==> config.mk <==
export PLATFORM = ihp-sg13g2
export DESIGN_NAME = cmd_scheduler
export DESIGN_NICKNAME = d
export VERILOG_FILES = /design/src/rtl/cmd_scheduler.sv
export SDC_FILE = /design/constraint.sdc
export NUM_CORES = 1
export LEC_CHECK = 0
export ABC_AREA = 1
export BUFFER_PORTS_ARGS = -buffer_cell sg13g2_buf_4
export CORE_AREA = 20 20 152 155
export CTS_CLUSTER_DIAMETER = 150
export DETAILED_ROUTE_END_ITERATION = 6
export DIE_AREA = 0 0 172 175
export PLACE_DENSITY = 0.45
export SYNTH_ARGS = -nofsm -noshare
export SYNTH_HDL_FRONTEND = slang
export SYNTH_SLANG_ARGS = --single-unit
==> constraint.sdc <==
create_clock -name clk -period 3.1 [get_ports clk]
set_clock_uncertainty 0.05 [all_clocks]
set_input_delay 0.155 -clock clk [delete_from_list [all_inputs] [get_ports clk]]
set_output_delay 0.155 -clock clk [all_outputs]
set_load 0.1 [all_outputs]
==> src/rtl/cmd_scheduler.sv <==
// Shares one CPU command port between two requesters. Each requester has its own FIFO, and an arbiter
// loads one head entry into a held output register that stays stable for a whole FETCH/DECODE/EXEC slot.
module cmd_scheduler #(
  parameter int unsigned      CMD_W    = 7,
  parameter int unsigned      DEPTH    = 2,
  parameter int unsigned      HOLD_CYC = 2,
  parameter logic [CMD_W-1:0] NOP_CMD  = 7'b0000100,
  parameter int unsigned      CNT_W    = 8
) (
  input  logic             clk,
  input  logic             rst_n,
  input  logic [CMD_W-1:0] req0_cmd,
  input  logic             req0_valid,
  output logic             req0_ready,
  input  logic [CMD_W-1:0] req1_cmd,
  input  logic             req1_valid,
  output logic             req1_ready,
  input  logic             pri_fixed,
  input  logic             fetch_en,
  input  logic             invalid_data,
  input  logic             err_clr,
  output logic [CMD_W-1:0] cmd_out,
  output logic             cmd_real,
  output logic             grant_id,
  output logic             err0,
  output logic             err1,
  output logic             seq_err,
  output logic [CNT_W-1:0] retire_cnt
);

  localparam int unsigned PTR_W = (DEPTH > 1) ? $clog2(DEPTH) : 1;
  localparam int unsigned FC_W  = PTR_W + 1;
  localparam int unsigned HC_W  = $clog2(HOLD_CYC + 1);
  localparam logic [FC_W-1:0] FULL_CNT  = FC_W'(DEPTH);
  localparam logic [HC_W-1:0] HOLD_LAST = HC_W'(HOLD_CYC - 1);

  typedef enum logic {ST_SLOT = 1'b0, ST_HOLD = 1'b1} state_e;

  logic [1:0][DEPTH-1:0][CMD_W-1:0] mem_q, mem_d;
  logic [1:0][PTR_W-1:0]            wr_ptr_q, wr_ptr_d, rd_ptr_q, rd_ptr_d;
  logic [1:0][FC_W-1:0]             fcnt_q, fcnt_d;
  logic [1:0][CMD_W-1:0]            req_cmd_s, head_s;
  logic [1:0]                       req_valid_s, full_s, push_s, pop_s, avail_s;
  logic                             retire_s, sel_s, do_sel_s, seq_set_s;
  logic [1:0]                       err_set_s;

  state_e           state_q, state_d;
  logic [HC_W-1:0]  hold_cnt_q, hold_cnt_d;
  logic [CMD_W-1:0] cmd_out_q, cmd_out_d;
  logic             cmd_real_q, cmd_real_d;
  logic             grant_id_q, grant_id_d;
  logic             last_grant_q, last_grant_d;
  logic [1:0]       err_q, err_d;
  logic             seq_err_q, seq_err_d;
  logic [CNT_W-1:0] retire_cnt_q, retire_cnt_d;

  // Requester inputs, FIFO occupancy flags and accepted pushes.
  always_comb begin
    req_cmd_s   = {req1_cmd, req0_cmd};
    req_valid_s = {req1_valid, req0_valid};
    for (int i = 0; i < 2; i++) begin
      full_s[i] = (fcnt_q[i] == FULL_CNT);
      push_s[i] = req_valid_s[i] && !full_s[i];
    end
  end

  // Retire pops the owner's head; arbitration sees the heads left after that pop but before this edge's pushes.
  always_comb begin
    retire_s = (state_q == ST_HOLD) && !fetch_en && (hold_cnt_q == HOLD_LAST) && cmd_real_q;
    pop_s    = {retire_s && grant_id_q, retire_s && !grant_id_q};
    for (int i = 0; i < 2; i++) begin
      avail_s[i] = pop_s[i] ? (fcnt_q[i] > FC_W'(1)) : (fcnt_q[i] != '0);
      head_s[i]  = mem_q[i][rd_ptr_q[i] + PTR_W'(pop_s[i])];
    end
    if (avail_s == 2'b11) begin
      sel_s = pri_fixed ? 1'b0 : ~last_grant_q;
    end else begin
      sel_s = avail_s[1];
    end
  end

  // FIFO next-state: a full FIFO drops the push even when the same edge pops.
  always_comb begin
    mem_d    = mem_q;
    wr_ptr_d = wr_ptr_q;
    rd_ptr_d = rd_ptr_q;
    fcnt_d   = fcnt_q;
    for (int i = 0; i < 2; i++) begin
      if (push_s[i]) begin
        mem_d[i][wr_ptr_q[i]] = req_cmd_s[i];
        wr_ptr_d[i]           = wr_ptr_q[i] + PTR_W'(1'b1);
      end else begin
        wr_ptr_d[i] = wr_ptr_q[i];
      end
      rd_ptr_d[i] = rd_ptr_q[i] + PTR_W'(pop_s[i]);
      fcnt_d[i]   = fcnt_q[i] + FC_W'(push_s[i]) - FC_W'(pop_s[i]);
    end
  end

  // Slot sequencing, output load, error attribution and retire counting.
  always_comb begin
    state_d      = state_q;
    hold_cnt_d   = hold_cnt_q;
    cmd_out_d    = cmd_out_q;
    cmd_real_d   = cmd_real_q;
    grant_id_d   = grant_id_q;
    last_grant_d = last_grant_q;
    retire_cnt_d = retire_cnt_q + CNT_W'(retire_s);
    do_sel_s     = 1'b0;
    seq_set_s    = 1'b0;
    err_set_s    = 2'b00;
    case (state_q)
      ST_SLOT: begin
        if (fetch_en) begin
          state_d    = ST_HOLD;
          hold_cnt_d = '0;
        end else if (!cmd_real_q && (avail_s != 2'b00)) begin
          do_sel_s = 1'b1;
        end else begin
          do_sel_s = 1'b0;
        end
      end
      ST_HOLD: begin
        if (cmd_real_q && invalid_data) begin
          err_set_s[grant_id_q] = 1'b1;
        end else begin
          err_set_s = 2'b00;
        end
        if (fetch_en) begin
          seq_set_s  = 1'b1;
          hold_cnt_d = '0;
        end else if (hold_cnt_q == HOLD_LAST) begin
          state_d  = ST_SLOT;
          do_sel_s = 1'b1;
        end else begin
          hold_cnt_d = hold_cnt_q + HC_W'(1'b1);
        end
      end
      default: begin
        state_d    = ST_SLOT;
        hold_cnt_d = '0;
      end
    endcase
    if (do_sel_s && (avail_s != 2'b00)) begin
      cmd_out_d    = head_s[sel_s];
      cmd_real_d   = 1'b1;
      grant_id_d   = sel_s;
      last_grant_d = sel_s;
    end else if (do_sel_s) begin
      cmd_out_d  = NOP_CMD;
      cmd_real_d = 1'b0;
    end else begin
      cmd_out_d = cmd_out_q;
    end
    // A set in the same cycle as err_clr wins.
    err_d     = err_set_s | (err_q & {2{~err_clr}});
    seq_err_d = seq_set_s | (seq_err_q & ~err_clr);
  end

  // State registers; reset discards queued and held commands.
  always_ff @(posedge clk or negedge rst_n) begin
    if (!rst_n) begin
      mem_q        <= '0;
      wr_ptr_q     <= '0;
      rd_ptr_q     <= '0;
      fcnt_q       <= '0;
      state_q      <= ST_SLOT;
      hold_cnt_q   <= '0;
      cmd_out_q    <= NOP_CMD;
      cmd_real_q   <= 1'b0;
      grant_id_q   <= 1'b0;
      last_grant_q <= 1'b1;
      err_q        <= 2'b00;
      seq_err_q    <= 1'b0;
      retire_cnt_q <= '0;
    end else begin
      mem_q        <= mem_d;
      wr_ptr_q     <= wr_ptr_d;
      rd_ptr_q     <= rd_ptr_d;
      fcnt_q       <= fcnt_d;
      state_q      <= state_d;
      hold_cnt_q   <= hold_cnt_d;
      cmd_out_q    <= cmd_out_d;
      cmd_real_q   <= cmd_real_d;
      grant_id_q   <= grant_id_d;
      last_grant_q <= last_grant_d;
      err_q        <= err_d;
      seq_err_q    <= seq_err_d;
      retire_cnt_q <= retire_cnt_d;
    end
  end

  assign req0_ready = ~full_s[0];
  assign req1_ready = ~full_s[1];
  assign cmd_out    = cmd_out_q;
  assign cmd_real   = cmd_real_q;
  assign grant_id   = grant_id_q;
  assign err0       = err_q[0];
  assign err1       = err_q[1];
  assign seq_err    = seq_err_q;
  assign retire_cnt = retire_cnt_q;

endmodule

==> flow_summary.json, run 1 <==
{
  "fin_area_mm2": 0.00657,
  "cp-endpoint": "cmd_out[5]",
  "cts.sinks": 60,
  "p_leak_nw": 713,
  "gp_congestion": 0.487,
  "design.final.nets": 441,
  "fin_total_pwr_mw": 3.34,
  "htree_levels": 4,
  "netlist.area_leader.share": 0.573,
  "rr_worst_depth": 11,
  "fin_setup_tns_ns": 0,
  "dpl.hpwl_mm": 7.29,
  "postCtsHoldBufs": 20,
  "r2r-end": "cmd_out[5]",
  "fmax_mhz": 577,
  "synthCells": 326,
  "min_path_cells": 3,
  "crit_fanout": 8,
  "grt_max_degree": 17,
  "yosys.area_share.simple": 0.260,
  "synth.distinct_cells": 21,
  "power.density_mw_per_mm2": 509,
  "drtIter0Drc": 49,
  "slew_headroom": 0.823,
  "synth.most_common_cell": "nand2_1",
  "syn_area_mm2": 0.00513,
  "drive_above_1_share": 0.176,
  "syn_avg_cell_area_um2": 15.7,
  "wl_per_cell_um": 22.6,
  "hold_violations": 0,
  "tightest_slew_ns": 0.443,
  "cts_buffers": 17,
  "ys_warn_count": 1,
  "n_antenna_cell": 0,
  "synth_xor_area_frac": 0.0424,
  "tap_cells": 0,
  "cts_buffer_depth": 2,
  "routed_via_density": 5.52,
  "fin_crit_ns": 1.73,
  "root_buffer": "buf_4",
  "fp.coreArea_mm2": 0.0174,
  "grt_pass1_vias": 2549,
  "ios": 44,
  "grt_pass1_wl_mm": 15.5,
  "report.final.slew_viol_count": 0,
  "cts_setup_buffers": 0,
  "critPathKind": "input port to register",
  "start_kind": "input port",
  "cts_resized": 0,
  "synth_area_leader_cell": "dfrbpq_1",
  "setup_violations": 0,
  "synth_flop_cell": "dfrbpq_1",
  "reg2reg_slack_ns": 1.40,
  "ys_top_cells_by_count": "nand2_1 (115), dfrbpq_1 (60), o21ai_1 (36)",
  "r2r-start": "state_q",
  "worstHoldPathType": "input port to register",
  "dieArea_mm2": 0.0301,
  "fin_util": 0.377,
  "grt_overflow": 0,
  "ys_seq_area_frac": 0.573,
  "arrival_ns": 1.89,
  "ys_ff_latch": 60,
  "required_ns": 3.26,
  "clk_pin_slew_ns": 0.03,
  "initial_core_util": 0.295,
  "drc": 0,
  "synthMuxAreaShare": 0,
  "port_buffers": 43,
  "routed_wl_mm": 9.52,
  "rsz0062_at_grt": "false",
  "post-route-period-util": 0.559,
  "vias": 2324,
  "ir_worst_vdd_uv": 16100,
  "cts_tree": "built",
  "synth_nets": 348,
  "syn_to_final_growth_pct": 28.0,
  "outcome": "finished with violations",
  "antenna_found_initial": 0,
  "crit_start": "fetch_en",
  "antenna_left": 0,
  "synth_comb_area_leader": "simple AND/OR/NAND/NOR gates",
  "rows": 35,
  "synth-compound-area-share": 0.0739,
  "clock_latency_ns": 0.33,
  "end_kind": "register",
  "drv_cap": 0,
  "die_x_um": 172,
  "drv_fanout": 1,
  "globalRouteTotalUtil": 0.0458,
  "synthTopCellsByArea": "dfrbpq_1 (57%), nand2_1 (16%), o21ai_1 (6.4%), nand3_1 (4.8%), xnor2_1 (3.7%)",
  "violations": "fanout limit",
  "die_h_um": 175,
  "firstDrtPassIters": 4,
  "placed_cell_area_mm2": 0.00583
}
[metal layers]
metal   wire (um)  vias up  track usage
Metal4         41        0            0
Metal3       4630       12       0.0803
Metal1          -     1272            -
Metal5          0        -            0
Metal2       4850     1040        0.105
[flip-flops by register name, summed over array words and instances (netlist names), 2 cells and up]
register    cells
err_q           2
wr_ptr_q        2
rd_ptr_q        2
fcnt_q          4
hold_cnt_q      2
mem_q          28
retire_cnt      8
cmd_out         7
[power breakdown]
part,switching [mW],internal [mW]
combinational,0.731,0.357
sequential,0.139,1.50
clock,0.225,0.392
[cell type report]
cell class	count	area (um2)
repair buffers	81	1080
inverters	36	200
flip-flops and latches	60	2940
clock inverters	4	21.8
fillers	1131	10800
multi-input cells	223	1930
clock buffers	17	392
[cells in the final DEF, fill, tap and decap left out, drive strengths merged]
cell         instances
nand2              123
buf                 78
dfrbpq              60
inv                 40
o21ai               36
nand3               27
dlygate4sd3         20
xnor2               13
nand4                5
nor2                 5
nand2b               4
a21oi                4
xor2                 2
nor3                 2
nor2b                1
a22oi                1
[worst max-delay path, cell delays in order]
cell	delay, ns
dlygate4sd3_1	0.36
buf_4	0.08
inv_2	0.03
nand2_2	0.06
nor2_2	0.08
buf_1	0.17
nand4_1	0.42
nand2_2	0.21
nand2_1	0.09
nand2_1	0.05
nand2_1	0.07
nand2_1	0.04
nand2_1	0.05
nand2_1	0.04
[worst min path at each step]
stage	slack, ns	from	end
after global routing	0.02	req1_valid	wr_ptr_q[1]
after CTS	0.009	req1_valid	wr_ptr_q[1]
final	0.01	req1_valid	wr_ptr_q[1]
after global placement	0.22	hold_cnt_q[1]	hold_cnt_q[1]
after detailed placement	0.22	hold_cnt_q[1]	hold_cnt_q[1]
after floorplan	0.19	err_clr	seq_err
[logic make-up (layout without fill, tap and decap cells)]
family | count (synthesis) | after routing
AOI/OAI and AO/OA | 41 | 41
xor gates and xnor gates | 15 | 15
buffers and inverters | 43 | 138
DFF | 60 | 60
and+or+nand+nor | 167 | 167
[metrics by stage]
stage,cells,hold slack [ns],setup WS (ns)
2_1_floorplan,326,0.186,1.63
3_3_place_gp,380,0.221,1.44
3_5_place_dp,380,0.215,1.43
4_1_cts,421,0.00851,1.35
5_1_grt,421,0.0160,1.20
6_report,421,0.00988,1.37
No activity file was read; power rests on OpenSTA's default activity.
==> run 2, diff against run 1 <==
--- a/config.mk
+++ b/config.mk
@@ -11,7 +11,7 @@
 export CTS_CLUSTER_DIAMETER = 150
 export DETAILED_ROUTE_END_ITERATION = 6
 export DIE_AREA = 0 0 172 175
-export PLACE_DENSITY = 0.45
+export PLACE_DENSITY = 0.47
 export SYNTH_ARGS = -nofsm -noshare
 export SYNTH_HDL_FRONTEND = slang
 export SYNTH_SLANG_ARGS = --single-unit
==> constraint.sdc (replaced) <==
create_clock -name clk -period 1.5 [get_ports clk]
set_clock_uncertainty 0.05 [all_clocks]
set_input_delay 0.075 -clock clk [delete_from_list [all_inputs] [get_ports clk]]
set_output_delay 0.075 -clock clk [all_outputs]
set_load 0.1 [all_outputs]
==> flow_summary.json, run 2 (synthesis results as in run 1) <==
{
  "ios": 44,
  "worstHoldPathType": "input port to register",
  "fp.coreArea_mm2": 0.0174,
  "drv_fanout": 1,
  "rows": 35,
  "htree_levels": 4,
  "violations": "fanout limit",
  "syn_to_final_growth_pct": 31.6,
  "firstDrtPassIters": 4,
  "power.density_mw_per_mm2": 1040,
  "port_buffers": 43,
  "top_register": "mem_q",
  "required_ns": 1.65,
  "end_kind": "register",
  "post-route-period-util": 0.902,
  "crit_fanout": 8,
  "n_antenna_cell": 0,
  "outcome": "finished with violations",
  "stdcell_count": 438,
  "placedCellCount": 390,
  "fin_crit_ns": 1.35,
  "fillCellCount": 1137,
  "root_buffer": "buf_4",
  "drive_above_1_share": 0.196,
  "p_leak_nw": 700,
  "clock_latency_ns": 0.33,
  "vias": 2354,
  "dpl.hpwl_mm": 7.30,
  "tap_cells": 0,
  "gp_congestion": 0.493,
  "start_kind": "input port",
  "die_x_um": 172,
  "clk_pin_slew_ns": 0.03,
  "report.final.slew_viol_count": 0,
  "rsz0062_at_grt": "false",
  "antenna_left": 0,
  "critPathKind": "input port to register",
  "dieArea_mm2": 0.0301,
  "drc": 0,
  "routed_via_density": 5.37,
  "grt_pass1_wl_mm": 15.2,
  "drtIter0Drc": 82,
  "grt_overflow": 0,
  "design.final.nets": 458,
  "slew_headroom": 0.847,
  "fmax_mhz": 739,
  "largest_register_ffs": 28,
  "drv_cap": 0,
  "final_cell_mix": "nand2_1 (114), dfrbpq_1 (59), buf_4 (48)",
  "die_h_um": 175,
  "arrival_ns": 1.51,
  "tightest_slew_ns": 0.384,
  "wl_per_cell_um": 21.7,
  "hold_violations": 0,
  "globalRouteTotalUtil": 0.0451,
  "fin_setup_tns_ns": 0,
  "cts_tree": "built",
  "cts.sinks": 60,
  "initial_core_util": 0.295,
  "cts_buffers": 17,
  "grt_max_degree": 17,
  "routed_wl_mm": 9.51,
  "layout.cells.most_common": "nand2_1",
  "cts_buffer_depth": 2,
  "grt_pass1_vias": 2543,
  "setup_violations": 0,
  "fin_total_pwr_mw": 7.00,
  "ir_worst_vdd_uv": 12600,
  "antenna_found_initial": 0
}
run 2: cell types whose count changed in the layout (fill, tap and decap cells not counted), sizes merged:
cell	delta
dlygate4sd3	+1
buf	+16
run 2: path summary, 6_finish.rpt:
| path | start | to | slack [ns] | depth (start not counted) |
|---|---|---|---|---|
| min reg2reg | hold_cnt_q[1] | hold_cnt_q[1] | 0.23 | 2 |
| max reg2reg | state_q | grant_id | 0.15 | 9 |
| min | pri_fixed | cmd_out[3] | 0.12 | 7 |
| min in group asynchronous | rst_n | mem_q[10] | 0.27 | 2 |
| max | fetch_en | grant_id | 0.15 | 12 |
| max in group asynchronous | rst_n | err_q[1] | 0.68 | 4 |
run 2: report_power, final:
group          total, mW  internal [mW]  switching [mW]
sequential          3.40           3.10           0.297
clock               1.27          0.810           0.459
combinational       2.33          0.805            1.52
total               7.00           4.72            2.28
run 2: cell type report:
type                    instances  area (um2)  area share
repair buffers                 98        1250       0.186
inverters                      36         200      0.0296
multi-input cells             223        1940       0.288
flip-flops and latches         60        2940       0.436
clock inverters                 4        21.8     0.00323
clock buffers                  17         392      0.0581
run 2: layer usage:
| layer | track usage | wire length (um) |
|---|---|---|
| Metal2 | 0.105 | 4870 |
| Metal3 | 0.0781 | 4610 |
| Metal4 | 0 | 31 |
| Metal5 | 0 | 0 |
run 2: critical path, cell delays in order:
cell and delay (ns):
dlygate4sd3_1 0.37, buf_4 0.08, inv_2 0.03, nand2_2 0.06, nor2_2 0.14, nand3_1 0.18, buf_1 0.11, a21oi_2 0.11
a22oi_1 0.14, buf_4 0.13, nand2_1 0.04, o21ai_1 0.05
run 2: stage by stage:
step	setup WS (ns)	area (um2)	hold WS, ns	utilization
after global placement	0.112	5930	0.194	0.341
after CTS	0.0415	6690	0.118	0.384
after detailed placement	0.0489	5930	0.193	0.341
final	0.147	6750	0.117	0.388
after global routing	0.0226	6750	0.142	0.388
after floorplan	0.0264	5130	0.106	-
run 2: timing repair:
item	CTS	global route
hold buffers	21	0
setup buffers	0	6
setup endpoints to repair	0	9
hold endpoints to repair	39	0
gates resized for setup	0	5
==> run 3, diff against run 2 <==
==> constraint.sdc (replaced) <==
create_clock -name clk -period 1.5 [get_ports clk]
set_clock_uncertainty 0.05 [all_clocks]
set_input_delay 0 -clock clk [delete_from_list [all_inputs] [get_ports clk]]
set_output_delay 0 -clock clk [all_outputs]
set_load 0.1 [all_outputs]
==> flow_summary.json, run 3 (synthesis results as in run 1) <==
{
  "fin_total_pwr_mw": 6.98,
  "drtIter0Drc": 55,
  "die_x_um": 172,
  "final_cell_mix": "nand2_1 (115), dfrbpq_1 (59), buf_4 (49)",
  "die_h_um": 175,
  "rsz0062_at_grt": "false",
  "tightest_slew_ns": 0.298,
  "p_leak_nw": 707,
  "firstDrtPassIters": 4,
  "r2r-start": "hold_cnt_q[0]",
  "placedCellCount": 390,
  "dr_wl_metal3_mm": 4.58,
  "rows": 35,
  "globalRouteTotalUtil": 0.0446,
  "root_buffer": "buf_4",
  "top_usage_layer": "Metal2",
  "metal4_usage": 0,
  "grt_pass1_vias": 2546,
  "post-route-period-util": 0.897,
  "drive_above_1_share": 0.193,
  "syn_to_final_growth_pct": 31.3,
  "groute.layer.metal2.usage": 0.0996,
  "slew_headroom": 0.881,
  "htree_levels": 4,
  "clock_latency_ns": 0.33,
  "gp_congestion": 0.493,
  "n_antenna_cell": 0,
  "fin_setup_tns_ns": 0,
  "routed_wl_mm": 9.40,
  "crit_fanout": 8,
  "antenna_left": 0,
  "post-place-ws_ns": 0.0744,
  "critPathKind": "register to register",
  "cts_buffer_depth": 2,
  "port_buffers": 43,
  "wl_per_cell_um": 21.6,
  "holdWs_ns": 0.0492,
  "routed_via_density": 5.33,
  "end_kind": "register",
  "cts_buffers": 17,
  "hp-start": "pri_fixed",
  "design.final.nets": 456,
  "drc": 0,
  "antenna_found_initial": 0,
  "vias": 2322,
  "cts.sinks": 60,
  "hold_violations": 0,
  "stdcell_count": 436,
  "drv_cap": 0,
  "drv_fanout": 1,
  "setup_violations": 0,
  "dieArea_mm2": 0.0301,
  "cts_tree": "built",
  "wl_metal4_um": 9,
  "fmax_mhz": 743,
  "power.density_mw_per_mm2": 1040,
  "grt_use_metal3": 0.0801,
  "ir_worst_vdd_uv": 16800,
  "fp.coreArea_mm2": 0.0174,
  "required_ns": 1.66,
  "tap_cells": 0,
  "wl_metal2_mm": 4.81,
  "initial_core_util": 0.295,
  "setup_slack_ns": 0.154,
  "worstHoldPathType": "input port to register",
  "arrival_ns": 1.51,
  "start_kind": "register",
  "crit_start": "hold_cnt_q[0]",
  "violations": "fanout limit",
  "ios": 44,
  "layout.cells.most_common": "nand2_1",
  "grt_max_degree": 17,
  "top_register": "mem_q",
  "dpl.hpwl_mm": 7.27,
  "report.final.slew_viol_count": 0,
  "fin_crit_ns": 1.35,
  "grt_pass1_wl_mm": 15.0,
  "clk_pin_slew_ns": 0.03,
  "outcome": "finished with violations",
  "grt_overflow": 0,
  "largest_register_ffs": 28
}
## run 3: changes by cell type in the layout (fill, tap and decap cells not counted)
cell,change
buf_2,-2
buf_1,-1
buf_4,+1
nand2_1,+1
nand2_2,-1
## run 3: report_power, final
group          total [mW]  internal [mW]  switching (mW)
combinational        2.32          0.796            1.52
sequential           3.40           3.10           0.295
clock                1.27          0.810           0.458
## run 3: repair_timing
item | 4_1_cts | 5_1_grt
hold buffers | 21 | 0
endpoints found under the hold margin | 42 | 0
resized for setup | 0 | 4
setup buffers | 0 | 4
setup endpoints to repair | 0 | 9
## run 3: final timing paths
kind                            endpoint  slack [ns]  depth (start not counted)
setup / recovery              cmd_out[6]        0.15                         12
hold / removal                cmd_out[3]        0.05                          7
setup reg to reg              cmd_out[6]        0.15                         12
hold reg to reg            hold_cnt_q[1]        0.23                          2
max in group asynchronous       err_q[0]        0.67                          4
min in group asynchronous       mem_q[4]        0.19                          2
## run 3: per-layer routing
layer,share of wire,up-vias
Metal5,0,-
Metal4,0.00096,0
Metal3,0.49,4
Metal2,0.51,1014
Metal1,-,1304
## run 3: final cells by class
class	count	area, um2
inverter	36	200
timing repair buffer	96	1240
clock buffer	17	392
sequential	60	2940
multi-input combinational	223	1940
clock inverter	4	21.8
fill	1112	10700
## run 3: stage by stage
stage / area (um2) / util
floorplan: 5130 / -
global placement: 5930 / 0.341
detailed placement: 5930 / 0.341
CTS: 6680 / 0.384
global route: 6730 / 0.387
finish: 6730 / 0.387
## run 3: critical path, stage by stage, from the launching register on
cell and delay (ns):
dfrbpq_1 0.21, nand2_2 0.07, nor2_2 0.16, nand3_1 0.13
buf_4 0.11, nand2_2 0.04, buf_1 0.13, nand3_1 0.09
nand2_1 0.06, nand2_1 0.06, nand2_1 0.04, nand2_1 0.06
nand2_1 0.04
